Note: the PDK is modified. The flow below ran on IHP SG13G2 with a modified .lib file, in which the cells' delays, pin capacitances and power were randomly rescaled. The results are therefore not those of the original IHP SG13G2. The other PDK files (.lef, .gds, wire RC) are unchanged.

$ cat src/rtl/uop_sequencer_pkg.sv
// Shared definitions for the micro-op sequencer: default uop width, bundle count
// field width and the count normalisation used when a bundle is captured.
package uop_sequencer_pkg;

  localparam int UOP_W_DEF = 20;
  localparam int CNT_W     = 2;

  // A count of 3 is not a legal bundle size; it issues as a full 3-uop bundle.
  function automatic logic [CNT_W-1:0] clamp_cnt(input logic [CNT_W-1:0] cnt);
    return (cnt == 2'd3) ? 2'd2 : cnt;
  endfunction

endpackage

$ cat src/rtl/uop_sequencer_bundle_fifo.sv
// Register FIFO of decoded bundles with flush. Exposes the head entry body and the
// tag field of the entry behind the head so the issuer can preload its step counter.
module bundle_fifo
  import uop_sequencer_pkg::*;
#(
  parameter int W     = 62,
  parameter int DEPTH = 2,
  parameter int TAG_W = 2
) (
  input  logic                       clk,
  input  logic                       a_rst,
  input  logic                       flush,
  input  logic                       push,
  input  logic                       pop,
  input  logic [W-1:0]               wr_data,
  output logic [W-TAG_W-1:0]         head_body,
  output logic [TAG_W-1:0]           next_tag,
  output logic                       full,
  output logic                       empty,
  output logic [$clog2(DEPTH):0]     occupancy
);

  localparam int AW = $clog2(DEPTH);

  logic [W-1:0]  mem [DEPTH];
  logic [AW-1:0] rd_ptr;
  logic [AW-1:0] wr_ptr;
  logic          push_ok;
  logic          pop_ok;

  assign full      = (occupancy == (AW+1)'(DEPTH));
  assign empty     = (occupancy == '0);
  assign push_ok   = push & ~full;
  assign pop_ok    = pop & ~empty;
  assign head_body = mem[rd_ptr][W-TAG_W-1:0];
  assign next_tag  = mem[rd_ptr + AW'(1)][W-1:W-TAG_W];

  always_ff @(posedge clk or negedge a_rst) begin
    if (!a_rst) begin
      rd_ptr    <= '0;
      wr_ptr    <= '0;
      occupancy <= '0;
      for (int i = 0; i < DEPTH; i++) mem[i] <= '0;
    end else if (flush) begin
      // Drop everything: read side catches up with write side.
      rd_ptr    <= wr_ptr;
      occupancy <= '0;
    end else begin
      if (push_ok) begin
        mem[wr_ptr] <= wr_data;
        wr_ptr      <= wr_ptr + AW'(1);
      end
      if (pop_ok) rd_ptr <= rd_ptr + AW'(1);
      case ({push_ok, pop_ok})
        2'b10:   occupancy <= occupancy + (AW+1)'(1);
        2'b01:   occupancy <= occupancy - (AW+1)'(1);
        default: occupancy <= occupancy;
      endcase
    end
  end

endmodule

$ cat src/rtl/uop_sequencer.sv
// Buffers decoded uop bundles and issues them one uop per cycle (uop_2, uop_1,
// uop_0) to execute over valid/ready; drives decoder back-pressure and flush drop.
module uop_sequencer
  import uop_sequencer_pkg::*;
#(
  parameter int UOP_W = UOP_W_DEF,
  parameter int DEPTH = 2
) (
  input  logic             clk,
  input  logic             a_rst,
  input  logic             flush,
  output logic             feed_req,
  input  logic             feed_ack,
  input  logic [UOP_W-1:0] uop_0,
  input  logic [UOP_W-1:0] uop_1,
  input  logic [UOP_W-1:0] uop_2,
  input  logic [1:0]       uop_count,
  output logic             ex_valid,
  input  logic             ex_ready,
  output logic [UOP_W-1:0] ex_uop,
  output logic             ex_last,
  output logic             idle
);

  localparam int BW = 3*UOP_W + CNT_W;
  localparam int OW = $clog2(DEPTH) + 1;

  logic [BW-1:0]       wr_bundle;
  logic [3*UOP_W-1:0]  head_uops;
  logic [CNT_W-1:0]    next_tag;
  logic [CNT_W-1:0]    in_cnt;
  logic [CNT_W-1:0]    next_cnt;
  logic [CNT_W-1:0]    step;
  logic [OW-1:0]       occupancy;
  logic [UOP_W-1:0]    head_uop;
  logic                full;
  logic                empty;
  logic                push;
  logic                pop;
  logic                accept;

  // Bundle layout: count on top so the FIFO can peek it for the entry behind head.
  assign in_cnt    = clamp_cnt(uop_count);
  assign wr_bundle = {in_cnt, uop_2, uop_1, uop_0};

  assign feed_req = ~full;
  assign push     = feed_ack & feed_req & ~flush;
  assign ex_valid = ~empty & ~flush;
  assign accept   = ex_valid & ex_ready;
  assign pop      = accept & (step == '0);
  assign idle     = empty;

  bundle_fifo #(
    .W     (BW),
    .DEPTH (DEPTH),
    .TAG_W (CNT_W)
  ) u_fifo (
    .clk       (clk),
    .a_rst     (a_rst),
    .flush     (flush),
    .push      (push),
    .pop       (pop),
    .wr_data   (wr_bundle),
    .head_body (head_uops),
    .next_tag  (next_tag),
    .full      (full),
    .empty     (empty),
    .occupancy (occupancy)
  );

  always_comb begin
    head_uop = head_uops[UOP_W-1:0];
    case (step)
      2'd1:    head_uop = head_uops[2*UOP_W-1:UOP_W];
      2'd2:    head_uop = head_uops[3*UOP_W-1:2*UOP_W];
      default: head_uop = head_uops[UOP_W-1:0];
    endcase
  end

  assign ex_uop  = ex_valid ? head_uop : '0;
  assign ex_last = ex_valid & (step == '0);

  // Count of the bundle that becomes head after a pop: the one behind it if present,
  // otherwise the bundle being written this same cycle.
  always_comb begin
    next_cnt = '0;
    if (occupancy > OW'(1)) next_cnt = next_tag;
    else if (push)          next_cnt = in_cnt;
  end

  always_ff @(posedge clk or negedge a_rst) begin
    if (!a_rst) begin
      step <= '0;
    end else if (flush) begin
      step <= '0;
    end else if (pop) begin
      step <= next_cnt;
    end else if (push && empty) begin
      step <= in_cnt;
    end else if (accept) begin
      step <= step - CNT_W'(1);
    end
  end

endmodule

$ cat config.mk
export PLATFORM = ihp-sg13g2
export DESIGN_NAME = uop_sequencer
export DESIGN_NICKNAME = d
export VERILOG_FILES = /design/src/rtl/uop_sequencer_pkg.sv /design/src/rtl/uop_sequencer_bundle_fifo.sv /design/src/rtl/uop_sequencer.sv
export SDC_FILE = /design/constraint.sdc
export NUM_CORES = 1
export LEC_CHECK = 0
export ABC_AREA = 1
export BUFFER_PORTS_ARGS = -buffer_cell sg13g2_buf_2
export CAP_MARGIN = 20
export CORE_MARGIN = 24
export CORE_UTILIZATION = 45
export CTS_CLUSTER_DIAMETER = 60
export DETAILED_ROUTE_END_ITERATION = 8
export LIB_FILES = /design/modified/sg13g2_stdcell_typ_1p20V_25C.lib
export PLACE_DENSITY = 0.65
export REMOVE_ABC_BUFFERS = 1
export SETUP_SLACK_MARGIN = 0.05
export SYNTH_ARGS = -nofsm -noshare
export SYNTH_HDL_FRONTEND = slang
export SYNTH_SLANG_ARGS = --single-unit
$ cat constraint.sdc
create_clock -name clk -period 1.05 [get_ports clk]
set_input_delay 0.105 -clock clk [delete_from_list [all_inputs] [get_ports clk]]
set_output_delay 0.105 -clock clk [all_outputs]
set_load 0.03 [all_outputs]
$ cat ihp-sg13g2_excerpts/config.mk
# Excerpt of ihp-sg13g2/config.mk
# A value set with ?= is a default, which the design's own settings replace.
export DONT_USE_CELLS += \
sg13g2_lgcp_1 \
sg13g2_sighold \
sg13g2_slgcp_1 \
sg13g2_dfrbp_2
export IO_PLACER_V ?= Metal2
export IO_PLACER_H ?= Metal3
export CORE_MARGIN ?= 17.5
export PLACE_DENSITY ?= 0.65
export MIN_ROUTING_LAYER    ?= Metal2
export MAX_ROUTING_LAYER    ?= Metal5
$ cat ihp-sg13g2_excerpts/tech.lef
# Excerpt of ihp-sg13g2/lef/sg13g2_tech.lef
LAYER Metal1
  TYPE ROUTING ;
  DIRECTION HORIZONTAL ;
  PITCH 0.42 ;
  WIDTH 0.16 ;
END Metal1
LAYER Metal2
  TYPE ROUTING ;
  DIRECTION VERTICAL ;
  PITCH 0.48 ;
  WIDTH 0.20 ;
END Metal2
LAYER Metal3
  TYPE ROUTING ;
  DIRECTION HORIZONTAL ;
  PITCH 0.42 ;
  WIDTH 0.20 ;
END Metal3
LAYER Metal4
  TYPE ROUTING ;
  DIRECTION VERTICAL ;
  PITCH 0.48 ;
  WIDTH 0.20 ;
END Metal4
LAYER Metal5
  TYPE ROUTING ;
  DIRECTION HORIZONTAL ;
  PITCH 0.42 ;
  WIDTH 0.20 ;
END Metal5
# Excerpt of ihp-sg13g2/lef/sg13g2_stdcell.lef
SITE CoreSite
  CLASS CORE ;
  SIZE 0.48 BY 3.78 ;
END CoreSite
$ cat ihp-sg13g2_excerpts/setRC.tcl
# Excerpt of ihp-sg13g2/setRC.tcl
# kohm/um and pF/um, for estimates until the routed wires are extracted.
set_layer_rc -layer Metal2 -resistance 2.53519E-03 -capacitance 1.69121E-04
set_layer_rc -layer Metal3 -resistance 1.54329E-03 -capacitance 1.82832E-04
set_layer_rc -layer Metal4 -resistance 6.31424E-04 -capacitance 1.66454E-04
set_layer_rc -layer Metal5 -resistance 6.84051E-04 -capacitance 8.57431E-05
set_wire_rc -signal -resistance 2.07259E-03 -capacitance 1.73072E-04
set_wire_rc -clock -resistance 2.48603E-03 -capacitance 1.44812E-04
$ cat ihp-sg13g2_excerpts/modified/cells.lib
/* modified .lib (not the original values) */
/* An excerpt, not the whole library; the values are the modified ones that the flow read. It holds,
   for a selection of cell families, the type with the most instances after synthesis (run 1). Some
   cells of the worst setup path after synthesis (run 1) are included. Delay tables are given for
   some arcs of that path, cut to the rows and columns near its slews and loads. Further tables are
   examples, with their first few index points only. Other cells, attributes and tables are omitted.
   */
/* /design/modified/sg13g2_stdcell_typ_1p20V_25C.lib (modified) */
library (sg13g2_stdcell_typ_1p20V_25C) {
  delay_model : table_lookup;
  capacitive_load_unit (1,pf);
  leakage_power_unit : "1pW";
  time_unit : "1ns";
  voltage_unit : "1V";
  nom_voltage : 1.2;
  power_lut_template (POWER_7x7ds1) {
    variable_1 : input_transition_time;
    variable_2 : total_output_net_capacitance;
  }
  lu_table_template (TIMING_DELAY_7x7ds1) {
    variable_1 : input_net_transition;
    variable_2 : total_output_net_capacitance;
  }
  power_lut_template (passive_POWER_7x1ds1) {
    variable_1 : input_transition_time;
  }
  cell (sg13g2_a21oi_2) {
    area : 14.5152;
    cell_leakage_power : 98.4468;
    pin (Y) {
      direction : "output";
      function : "!((A1*A2)+B1)";
      max_capacitance : 0.6;
      timing () {
        related_pin : "A1";
        timing_sense : negative_unate;
        timing_type : combinational;
        cell_rise (TIMING_DELAY_7x7ds1) {
          index_1 ("0.0186, 0.0966, 0.174");
          index_2 ("0.001, 0.0468");
          values ( \
            "0.0247597, 0.103542", \
            "0.0390328, 0.122318", \
            "0.046539, 0.138052" \
          );
        }
      }
      internal_power () {
        related_pin : "B1";
        rise_power (POWER_7x7ds1) {
          index_1 ("0.0186, 0.0966");
          index_2 ("0.001, 0.0468, 0.078");
          values ( \
            "0.00250273, 0.00307849, 0.00303157", \
            "0.00249499, 0.00282945, 0.00279963" \
          );
        }
      }
    }
    pin (A1) {
      direction : "input";
      capacitance : 0.00517361;
      rise_capacitance : 0.00512472;
      fall_capacitance : 0.00522248;
    }
    pin (A2) {
      direction : "input";
      capacitance : 0.00541145;
      rise_capacitance : 0.00549251;
      fall_capacitance : 0.00533039;
    }
    pin (B1) {
      direction : "input";
      capacitance : 0.0050197;
      rise_capacitance : 0.00514567;
      fall_capacitance : 0.00489372;
    }
  }
  cell (sg13g2_and2_1) {
    area : 9.072;
    cell_leakage_power : 53.6679;
    pin (X) {
      direction : "output";
      function : "(A*B)";
      max_capacitance : 0.3;
      timing () {
        related_pin : "A";
        timing_sense : positive_unate;
        timing_type : combinational;
        cell_rise (TIMING_DELAY_7x7ds1) {
          index_1 ("0.0186, 0.0966");
          index_2 ("0.001, 0.0234, 0.039");
          values ( \
            "0.0397785, 0.0810492, 0.107271", \
            "0.0590923, 0.100947, 0.127123" \
          );
        }
      }
    }
    pin (A) {
      direction : "input";
      capacitance : 0.00195777;
      rise_capacitance : 0.00195916;
      fall_capacitance : 0.00195637;
    }
    pin (B) {
      direction : "input";
      capacitance : 0.00195281;
      rise_capacitance : 0.00199391;
      fall_capacitance : 0.00191171;
    }
  }
  cell (sg13g2_buf_16) {
    area : 45.36;
    pin (X) {
      direction : "output";
      function : "A";
      max_capacitance : 4.8;
      timing () {
        related_pin : "A";
        timing_sense : positive_unate;
        timing_type : combinational;
        cell_rise (TIMING_DELAY_7x7ds1) {
          index_1 ("0.0186, 0.0966");
          index_2 ("0.001, 0.3744, 0.624");
          values ( \
            "0.0464548, 0.107852, 0.144422", \
            "0.0776963, 0.140084, 0.176578" \
          );
        }
      }
    }
    pin (A) {
      direction : "input";
      capacitance : 0.0129579;
      rise_capacitance : 0.0131752;
      fall_capacitance : 0.0127406;
    }
  }
  cell (sg13g2_buf_8) {
    area : 23.5872;
    cell_leakage_power : 284.003;
    pin (X) {
      direction : "output";
      function : "A";
      max_capacitance : 2.4;
      timing () {
        related_pin : "A";
        timing_sense : positive_unate;
        timing_type : combinational;
        cell_rise (TIMING_DELAY_7x7ds1) {
          index_1 ("0.0186, 0.0966");
          index_2 ("0.001, 0.1872, 0.312");
          values ( \
            "0.0463724, 0.10683, 0.14324", \
            "0.0777532, 0.139187, 0.175473" \
          );
        }
      }
    }
    pin (A) {
      direction : "input";
      capacitance : 0.00650999;
      rise_capacitance : 0.00661873;
      fall_capacitance : 0.00640127;
    }
  }
  cell (sg13g2_dfrbpq_1) {
    area : 48.9888;
    cell_leakage_power : 382.887;
    pin (Q) {
      direction : "output";
      function : "IQ";
      max_capacitance : 0.3;
      timing () {
        related_pin : "CLK";
        timing_sense : non_unate;
        timing_type : rising_edge;
        cell_rise (TIMING_DELAY_7x7ds1) {
          index_1 ("0.0186, 0.0966, 0.174");
          index_2 ("0.001, 0.0234");
          values ( \
            "0.134428, 0.190538", \
            "0.166739, 0.223344", \
            "0.188815, 0.245315" \
          );
        }
      }
    }
    pin (CLK) {
      direction : "input";
      capacitance : 0.00249271;
      rise_capacitance : 0.00267242;
      fall_capacitance : 0.00228306;
      internal_power () {
        rise_power (passive_POWER_7x1ds1) {
          index_1 ("0.0186, 0.0966, 0.174");
          values ( \
            "0.00618621, 0.00596988, 0.00598466" \
          );
        }
      }
    }
    pin (D) {
      direction : "input";
      capacitance : 0.00127766;
      rise_capacitance : 0.00126858;
      fall_capacitance : 0.00128675;
    }
    pin (RESET_B) {
      direction : "input";
      capacitance : 0.00457799;
      rise_capacitance : 0.00458693;
      fall_capacitance : 0.00457054;
    }
    ff (IQ,IQN) {
      clear : "RESET_B'";
      clocked_on : "CLK";
      next_state : "D";
    }
  }
  cell (sg13g2_inv_1) {
    area : 5.4432;
    cell_leakage_power : 39.062;
    pin (Y) {
      direction : "output";
      function : "!(A)";
      max_capacitance : 0.3;
    }
    pin (A) {
      direction : "input";
      capacitance : 0.0028101;
      rise_capacitance : 0.00286082;
      fall_capacitance : 0.0027594;
    }
  }
  cell (sg13g2_inv_8) {
    area : 18.144;
    pin (Y) {
      direction : "output";
      function : "!(A)";
      max_capacitance : 2.4;
      timing () {
        related_pin : "A";
        timing_sense : negative_unate;
        timing_type : combinational;
        cell_fall (TIMING_DELAY_7x7ds1) {
          index_1 ("0.0186, 0.0966");
          index_2 ("0.001, 0.1872");
          values ( \
            "0.011156, 0.0506201", \
            "0.0217594, 0.0825202" \
          );
        }
      }
    }
    pin (A) {
      direction : "input";
      capacitance : 0.0220017;
      rise_capacitance : 0.0223951;
      fall_capacitance : 0.0216083;
    }
  }
  cell (sg13g2_mux2_1) {
    area : 18.144;
    cell_leakage_power : 113.316;
    pin (X) {
      direction : "output";
      function : "(!S*A0)+(S*A1)";
      max_capacitance : 0.3;
      timing () {
        related_pin : "A0";
        timing_sense : positive_unate;
        timing_type : combinational;
        cell_rise (TIMING_DELAY_7x7ds1) {
          index_1 ("0.0186, 0.0966");
          index_2 ("0.001, 0.0234");
          values ( \
            "0.0513233, 0.0972002", \
            "0.0743939, 0.120487" \
          );
        }
      }
    }
    pin (A0) {
      direction : "input";
      capacitance : 0.00236347;
      rise_capacitance : 0.00239956;
      fall_capacitance : 0.00232737;
    }
    pin (A1) {
      direction : "input";
      capacitance : 0.00245192;
      rise_capacitance : 0.00248787;
      fall_capacitance : 0.00241597;
    }
    pin (S) {
      direction : "input";
      capacitance : 0.00429276;
      rise_capacitance : 0.0043321;
      fall_capacitance : 0.00425343;
    }
  }
  cell (sg13g2_nand2_1) {
    area : 7.2576;
    cell_leakage_power : 32.4982;
    pin (Y) {
      direction : "output";
      function : "!(A*B)";
      max_capacitance : 0.3;
      timing () {
        related_pin : "A";
        timing_sense : negative_unate;
        timing_type : combinational;
        cell_rise (TIMING_DELAY_7x7ds1) {
          index_1 ("0.0186, 0.0966");
          index_2 ("0.001, 0.0234, 0.039");
          values ( \
            "0.022718, 0.0868603, 0.130096", \
            "0.0437056, 0.129513, 0.174291" \
          );
        }
      }
    }
    pin (A) {
      direction : "input";
      capacitance : 0.00282821;
      rise_capacitance : 0.00286909;
      fall_capacitance : 0.00278734;
    }
    pin (B) {
      direction : "input";
      capacitance : 0.00291856;
      rise_capacitance : 0.00303411;
      fall_capacitance : 0.002803;
    }
  }
  cell (sg13g2_nor2_1) {
    area : 7.2576;
    cell_leakage_power : 61.3634;
    pin (Y) {
      direction : "output";
      function : "!(A+B)";
      max_capacitance : 0.3;
      internal_power () {
        related_pin : "B";
        rise_power (POWER_7x7ds1) {
          index_1 ("0.0186, 0.0966, 0.174");
          index_2 ("0.001, 0.0234");
          values ( \
            "0.00113793, 0.00135076", \
            "0.00109543, 0.00122173", \
            "0.00117393, 0.00121046" \
          );
        }
      }
    }
    pin (A) {
      direction : "input";
      capacitance : 0.00258458;
      rise_capacitance : 0.00256035;
      fall_capacitance : 0.0026088;
    }
    pin (B) {
      direction : "input";
      capacitance : 0.0024812;
      rise_capacitance : 0.00254385;
      fall_capacitance : 0.00241854;
    }
  }
  cell (sg13g2_nor2_2) {
    area : 10.8864;
    pin (Y) {
      direction : "output";
      function : "!(A+B)";
      max_capacitance : 0.3;
      timing () {
        related_pin : "B";
        timing_sense : negative_unate;
        timing_type : combinational;
        cell_rise (TIMING_DELAY_7x7ds1) {
          index_1 ("0.0186, 0.0966, 0.174");
          index_2 ("0.001, 0.0234");
          values ( \
            "0.0276442, 0.0883923", \
            "0.0459106, 0.118585", \
            "0.0553099, 0.143836" \
          );
        }
      }
    }
    pin (A) {
      direction : "input";
      capacitance : 0.00493282;
      rise_capacitance : 0.00489396;
      fall_capacitance : 0.00497168;
    }
    pin (B) {
      direction : "input";
      capacitance : 0.00476367;
      rise_capacitance : 0.00488845;
      fall_capacitance : 0.00463888;
    }
  }
  cell (sg13g2_o21ai_1) {
    area : 9.072;
    cell_leakage_power : 62.0536;
    pin (Y) {
      direction : "output";
      function : "!((A1+A2)*B1)";
      max_capacitance : 0.3;
      timing () {
        related_pin : "A1";
        timing_sense : negative_unate;
        timing_type : combinational;
        cell_rise (TIMING_DELAY_7x7ds1) {
          index_1 ("0.0186, 0.0966");
          index_2 ("0.001, 0.0234, 0.039");
          values ( \
            "0.0561469, 0.187847, 0.278027", \
            "0.0800926, 0.215067, 0.305484" \
          );
        }
      }
    }
    pin (A1) {
      direction : "input";
      capacitance : 0.00300068;
      rise_capacitance : 0.00308312;
      fall_capacitance : 0.00291824;
    }
    pin (A2) {
      direction : "input";
      capacitance : 0.00297313;
      rise_capacitance : 0.00313951;
      fall_capacitance : 0.00280676;
    }
    pin (B1) {
      direction : "input";
      capacitance : 0.00285657;
      rise_capacitance : 0.00293666;
      fall_capacitance : 0.00277648;
    }
  }
  cell (sg13g2_xnor2_1) {
    area : 14.5152;
    cell_leakage_power : 136.337;
    pin (Y) {
      direction : "output";
      function : "!(A^B)";
      max_capacitance : 0.3;
      timing () {
        related_pin : "A";
        timing_sense : non_unate;
        timing_type : combinational;
        cell_rise (TIMING_DELAY_7x7ds1) {
          index_1 ("0.0186, 0.0966, 0.174");
          index_2 ("0.001, 0.0234");
          values ( \
            "0.0571159, 0.195736", \
            "0.0860347, 0.229512", \
            "0.104, 0.258685" \
          );
        }
      }
    }
    pin (A) {
      direction : "input";
      capacitance : 0.00410391;
      rise_capacitance : 0.00412814;
      fall_capacitance : 0.00407968;
    }
    pin (B) {
      direction : "input";
      capacitance : 0.00371447;
      rise_capacitance : 0.00373002;
      fall_capacitance : 0.00369892;
    }
  }
}
# results with the modified .lib
# The excerpt's cells in the synthesized netlist (run 1)
# synth_cells_by_type
cell_type,n,total_area_um2
nor2_1,140,1016.1
inv_1,132,718.5
dfrbpq_1,130,6368.5
a21oi_2,123,1785.4
nand2_1,28,203.2
buf_8,19,448.2
buf_16,15,680.4
o21ai_1,12,108.9
mux2_1,11,199.6
and2_1,6,54.4
xnor2_1,3,43.5
nor2_2,3,32.7
inv_8,2,36.3
types not in the excerpt (9),133,1294.0
all cells,757,12989.6

# Cell delays on the worst setup path before layout (run 1)
# Ideal clock, no wire load.
# synth_path_start
kind,register to register
launch_clock_arrival_ns,0.0000
# synth_arcs
cell_type,pins,edges,input_transition_ns,fanout,load_cap_pF,cell_delay_ns
dfrbpq_1,CLK->Q,rise->rise,0.0000,1,0.0132,0.1572
buf_16,A->X,rise->rise,0.0549,5,0.0338,0.0664
inv_8,A->Y,rise->fall,0.0200,4,0.0159,0.0145
a21oi_2,A1->Y,fall->rise,0.0090,2,0.0045,0.0290
and2_1,A->X,rise->rise,0.0260,1,0.0066,0.0520
buf_8,A->X,rise->rise,0.0244,5,0.0343,0.0595
inv_8,A->Y,rise->fall,0.0255,5,0.0200,0.0163
nor2_2,B->Y,fall->rise,0.0107,1,0.0066,0.0407
buf_8,A->X,rise->rise,0.0410,7,0.0529,0.0723
buf_16,A->X,rise->rise,0.0335,10,0.0892,0.0670
buf_16,A->X,rise->rise,0.0303,10,0.0549,0.0600
a21oi_2,A2->Y,rise->fall,0.0233,1,0.0013,0.0250
# synth_capture
t_arrival_ns,0.6599
required_time_ns,0.9490
slack_ns,0.2891

# results with the modified .lib
==> impl_metrics.csv, run 1 <==
group,metric,value,unit
synth,yosys.area.top_type,"dfrbpq_1",
critical_path,required,0.94,ns
die,io_pins,91,
global_route,grt_pass1_wl,40220,um
critical_path,ff2ff_path_depth,10,
power,p_leak,371.1,nW
route,routed_wl,25270,um
finish,nets,1101,
run_status,violations,"max-fanout violations",
place,io_buffers,90,
synth,synth_cell_types,22,
place,dp_hpwl,18300,um
critical_path,path_cells,"inv_2 > nor2_2 > buf_1 > buf_8 > buf_2 > o21ai_1 > a21oi_1 > a21oi_2 > a21oi_2 > buf_8",
synth,ys_seq_elements,130,
synth,postSynthAreaPerCell,17.16,sq um
synth,yosys_warnings,1,
finish,final_cell_mix,"a21oi_2, nor2_1, dfrbpq_1",
power,power_frac_comb,36.2,%
clock_tree,insertion_delay,0.27,ns
power,seqPwrFrac,32.6,%
die,die_w,217.9,um
job,maxCapViolations,0,
hold_path,hp-class,"in2reg",
timing,setup_viol,0,
critical_path,crit_type,"reg2out",
synth,syn-cell-area,0.01299,sq mm
global_route,grt_pass1_vias,6147,
route,first_pass_iters,4,
timing,slew_headroom,92.55,%
synth,synth.area.top_cells,"dfrbpq_1, a21oi_2, nor2_1",
timing,hold_viol,0,
route,vias_per_cell,5.576,
global_route,antenna_found_initial,0,
route,routedWlPerCell,24.44,um
synth,synth_top_cell_area_share,49.03,%
power,p_clk_share,31.1,%
timing,clock_skew,0.004648,ns
timing,rsz0062_at_grt,"true",
clock_tree,cts_root_buf,"buf_8",
route,vias,5766,
timing,slew_violations,0,
timing,setup_tns,0,ns
clock_tree,clkSlewWorstSetupHoldPaths,0.02,ns
critical_path,end_kind,"output port",
die,start_util,46.10,%
critical_path,cpMaxStageDelayCell,"dfrbpq_1",
timing,tightestPinTransition,0.1869,ns
clock_tree,cts_sinks,130,
finish,final_util,60.55,%
power,switching_share,32.36,%
hold_path,hold_depth,3,
power,p_per_area,1127,mW/mm^2
synth,syn_inst,757,
clock_tree,cts_made_buffers,49,
clock_tree,cts_tree,"built",
finish,mostFrequentLayoutCell,"a21oi_2",
timing,period_share,97.70,%
place,postPlaceCellArea,0.01337,sq mm
finish,drive_gt1_share,38.78,%
finish,syn2layout_area_growth,31.35,%
global_route,grt_util_all_layers,7.248,%
clock_tree,clk_path_buf_depth,3,
global_route,grt_overflow,0,
route,drt.antenna.violating_nets,0,
critical_path,arrival,0.92,ns
power,netSwitchingPower,6.222,mW
critical_path,critPathMaxFanout,3,
die,taps,0,
place,globalplace.congestion,0.5122,
die,die_area,0.04748,sq mm
synth,ys_seq_area_share,49.03,%
route,drc,0,
timing,clock.fmax,974.8,MHz
critical_path,cpPeakStageDelay,0.15,ns
clock_tree,h-tree-depth,5,
finish,diodes,0,
timing,drv_fanout,1,
power,p_total,19.23,mW
power,peakVddDrop,38630,uV
place,place_ws,-0.01078,ns
die,die_h,217.9,um
run_status,status,"finished with violations",
die,core,0.02818,sq mm
timing,layout_min_cycle_time,1.026,ns
timing,fin_ws,0.02413,ns
global_route,grt_max_degree,17,
finish,stdcell_area,0.01706,sq mm
power,p_int,13.01,mW
die,num_rows,44,
route,drtIter0Drc,208,
critical_path,startpoint_type,"register",
## per-layer routing
| layer | wire, um | GRT usage, % | vias up | part of all wire, % |
|---|---|---|---|---|
| Metal5 | 0 | 0 | - | 0 |
| Metal3 | 10980 | 11.56 | 63 | 43 |
| Metal4 | 358 | 0 | 0 | 1.4 |
| Metal2 | 13920 | 18.12 | 2607 | 55 |
| Metal1 | - | - | 3096 | - |
## synth_stat cells (all sizes together)
master and number:
a21oi 191, a22oi 40, and2 6, and3 1
buf 54, dfrbpq 130, inv 135, mux2 11
nand2 28, nand2b 1, nand3 2, nor2 143
o21ai 12, xnor2 3
## state kept, by name, summed over array words and instances, names as in the netlist
register,cells
step,2
u_fifo.occupancy,2
u_fifo.mem,124
u_fifo.wr_ptr,1
u_fifo.rd_ptr,1
## stage by stage
stage	std cells	hold WS, ns
floorplan	703	0.1816
global placement	906	0.2338
detailed placement	906	0.2386
CTS	1031	0.02188
global route	1034	0.03214
finish	1034	0.03514
## path summary, 6_finish.rpt
path	startpoint	endpoint	slack, ns
max	step[1]	ex_uop[14]	0.02
min	uop_count[0]	u_fifo.mem[122]	0.04
max reg2reg	u_fifo.occupancy[0]	u_fifo.mem[101]	0.12
min reg2reg	u_fifo.mem[1]	u_fifo.mem[1]	0.25
max in group asynchronous	a_rst	u_fifo.mem[2]	0.61
min in group asynchronous	a_rst	u_fifo.mem[85]	0.13
## area by class of cell
type	count	area, sq um
clock buffer	49	1504
clock inverter	2	10.89
fill	1433	11120
inverter	135	791.1
multi-input combinational	438	4781
sequential	130	6374
timing repair buffer	280	3603
## critical path, delay by kind of cell, from the launching register on
family | cells | cell delay, ns
buffers and inverters | 5 | 0.30
AO/OA/AOI/OAI | 4 | 0.16
flip-flops | 1 | 0.15
AND/OR/NAND/NOR | 1 | 0.05
## cells by family after synthesis
logic type | Yosys count | synth area share (%)
simple gates | 181 | 10.36
buf+inv | 189 | 16.06
compound gates | 243 | 22.67
flops | 130 | 49.03
xor+xnor | 3 | 0.3352
mux | 11 | 1.536
## what timing repair did
item                                   in CTS  in global routing
setup buffers                              13                  3
resized for setup                         148                 38
endpoints found under the hold margin     122                  0
setup endpoints to repair                  72                 76
hold buffers                               61                  0
pin swaps                                  12                 12
## power by group through the flow
stage / clock [mW] / combinational (mW) / sequential (mW)
floorplan: 0 / 3.10 / 6.11
global placement: 0 / 4.92 / 6.22
detailed placement: 0 / 5.00 / 6.24
CTS: 6.04 / 6.74 / 6.26
global route: 6.30 / 7.76 / 6.45
finish: 5.99 / 6.97 / 6.27
Power figures use the tool's default switching activity.
==> run 2, diff against run 1 <==
- BUFFER_PORTS_ARGS: -buffer_cell sg13g2_buf_2 -> -buffer_cell sg13g2_buf_4
# results with the modified .lib
==> impl_metrics.csv, run 2 (synthesis results as in run 1) <==
group,metric,value,unit
finish,fin_cells,1026,
timing,holdWs,0.03585,ns
route,drc,0,
route,first_pass_iters,4,
global_route,grt_pass1_vias,6014,
finish,mostFrequentLayoutCell,"a21oi_2",
critical_path,end_kind,"output port",
place,io_buffers,90,
global_route,grt_overflow,0,
timing,period_share,104.9,%
clock_tree,cts_root_buf,"buf_8",
die,core,0.02818,sq mm
global_route,antenna_found_initial,0,
route,drt.antenna.violating_nets,0,
route,vias_per_cell,5.573,
clock_tree,insertion_delay,0.26,ns
job,maxCapViolations,0,
place,dpl.cell_count,909,
global_route,grt_util_all_layers,7.224,%
route,vias,5718,
finish,largest_reg_flops,124,
timing,slew_violations,0,
finish,final_cell_mix,"a21oi_2, nor2_1, inv_1",
die,die_w,217.9,um
timing,tightestPinTransition,0.1813,ns
finish,top_regs,"u_fifo.mem x124, step x2, u_fifo.occupancy x2",
timing,fin_ws,-0.05147,ns
die,die_area,0.04748,sq mm
die,start_util,46.10,%
clock_tree,cts_tree,"built",
critical_path,critPathMaxFanout,6,
route,routed_wl,25360,um
critical_path,arrival,1.00,ns
finish,diodes,0,
power,peakVddDrop,22190,uV
global_route,use_metal4,0,%
clock_tree,cts_made_buffers,49,
finish,final_util,60.64,%
route,wl_metal2,13920,um
timing,rsz0062_at_grt,"true",
run_status,violations,"max-fanout violations, negative setup slack",
run_status,status,"finished with violations",
power,p_leak,368.8,nW
finish,syn2layout_area_growth,31.55,%
finish,nFillCells,1435,
die,num_rows,44,
die,io_pins,91,
timing,drv_fanout,1,
global_route,grt_pass1_wl,39840,um
critical_path,crit_type,"reg2out",
timing,layout_min_cycle_time,1.101,ns
finish,top_register,"u_fifo.mem",
place,globalplace.congestion,0.5106,
route,drtIter0Drc,265,
power,p_per_area,1107,mW/mm^2
timing,hold_viol,0,
die,die_h,217.9,um
timing,slew_headroom,92.77,%
place,dp_hpwl,18600,um
route,metal3WireLength,10820,um
power,p_total,18.92,mW
route,routedWlPerCell,24.72,um
timing,clock.fmax,907.9,MHz
global_route,grt.metal2_usage,18.18,%
timing,setup_tns,-0.2579,ns
global_route,grt_busiest_layer,"Metal2",
critical_path,required,0.94,ns
clock_tree,clk_path_buf_depth,3,
clock_tree,h-tree-depth,5,
global_route,grt_max_degree,17,
finish,nets,1093,
die,taps,0,
clock_tree,cts_sinks,130,
timing,clock_skew,0.004631,ns
critical_path,r2r_slack,0.14,ns
critical_path,startpoint_type,"register",
finish,drive_gt1_share,35.28,%
route,wl_metal4,628,um
hold_path,hp-class,"in2reg",
clock_tree,clkSlewWorstSetupHoldPaths,0.02,ns
global_route,grtUsagemetal3,11.43,%
timing,setup_viol,12,
run 2: critical path, cell delays in order, from the launching register on:
cell	delay (ns)
dfrbpq_2	0.15
inv_2	0.02
nor2_2	0.03
buf_1	0.05
inv_1	0.02
nand2_2	0.06
inv_4	0.04
buf_2	0.09
a22oi_1	0.03
nor2_1	0.05
inv_1	0.02
a21oi_1	0.05
buf_4	0.09
run 2: area by class of cell:
| class | instances | area, sq um | share of cell area [%] |
|---|---|---|---|
| multi-input cells | 438 | 4678 | 27.37 |
| repair buffers | 272 | 3738 | 21.87 |
| inverters | 135 | 783.8 | 4.586 |
| clock buffers | 49 | 1504 | 8.801 |
| clock inverters | 2 | 10.89 | 0.06370 |
| flip-flops and latches | 130 | 6376 | 37.31 |
run 2: where the power goes:
part / internal, mW / switching, mW
Sequential: 5.50 / 0.746
Clock: 4.40 / 1.59
Combinational: 2.93 / 3.75
run 2: what timing repair did:
item	in CTS	in global routing
setup buffers	5	0
setup endpoints to repair	20	87
pin swaps	5	12
resized for setup	62	46
hold endpoints to repair	122	0
hold buffers	61	0
run 2: path summary, 6_finish.rpt:
path	start	end	cells past startpoint
max in group asynchronous	a_rst	u_fifo.mem[28]	3
min	flush	u_fifo.rd_ptr	3
max reg2reg	u_fifo.occupancy[0]	u_fifo.mem[96]	10
min reg2reg	u_fifo.mem[1]	u_fifo.mem[1]	2
max	step[1]	ex_uop[6]	12
min in group asynchronous	a_rst	u_fifo.mem[67]	2
run 2: stage by stage:
stage                     setup slack (ns)  area [sq um]
final                             -0.05147         17090
after floorplan                    -0.9563         11670
after CTS                         -0.07371         16740
after global routing               -0.1313         17090
after detailed placement           0.07033         13880
after global placement              0.1047         13880
run 2: metal layers:
layer,part of all wire (%),vias to the layer above
Metal5,0,-
Metal3,43,82
Metal4,2.5,0
Metal2,55,2562
Metal1,-,3074
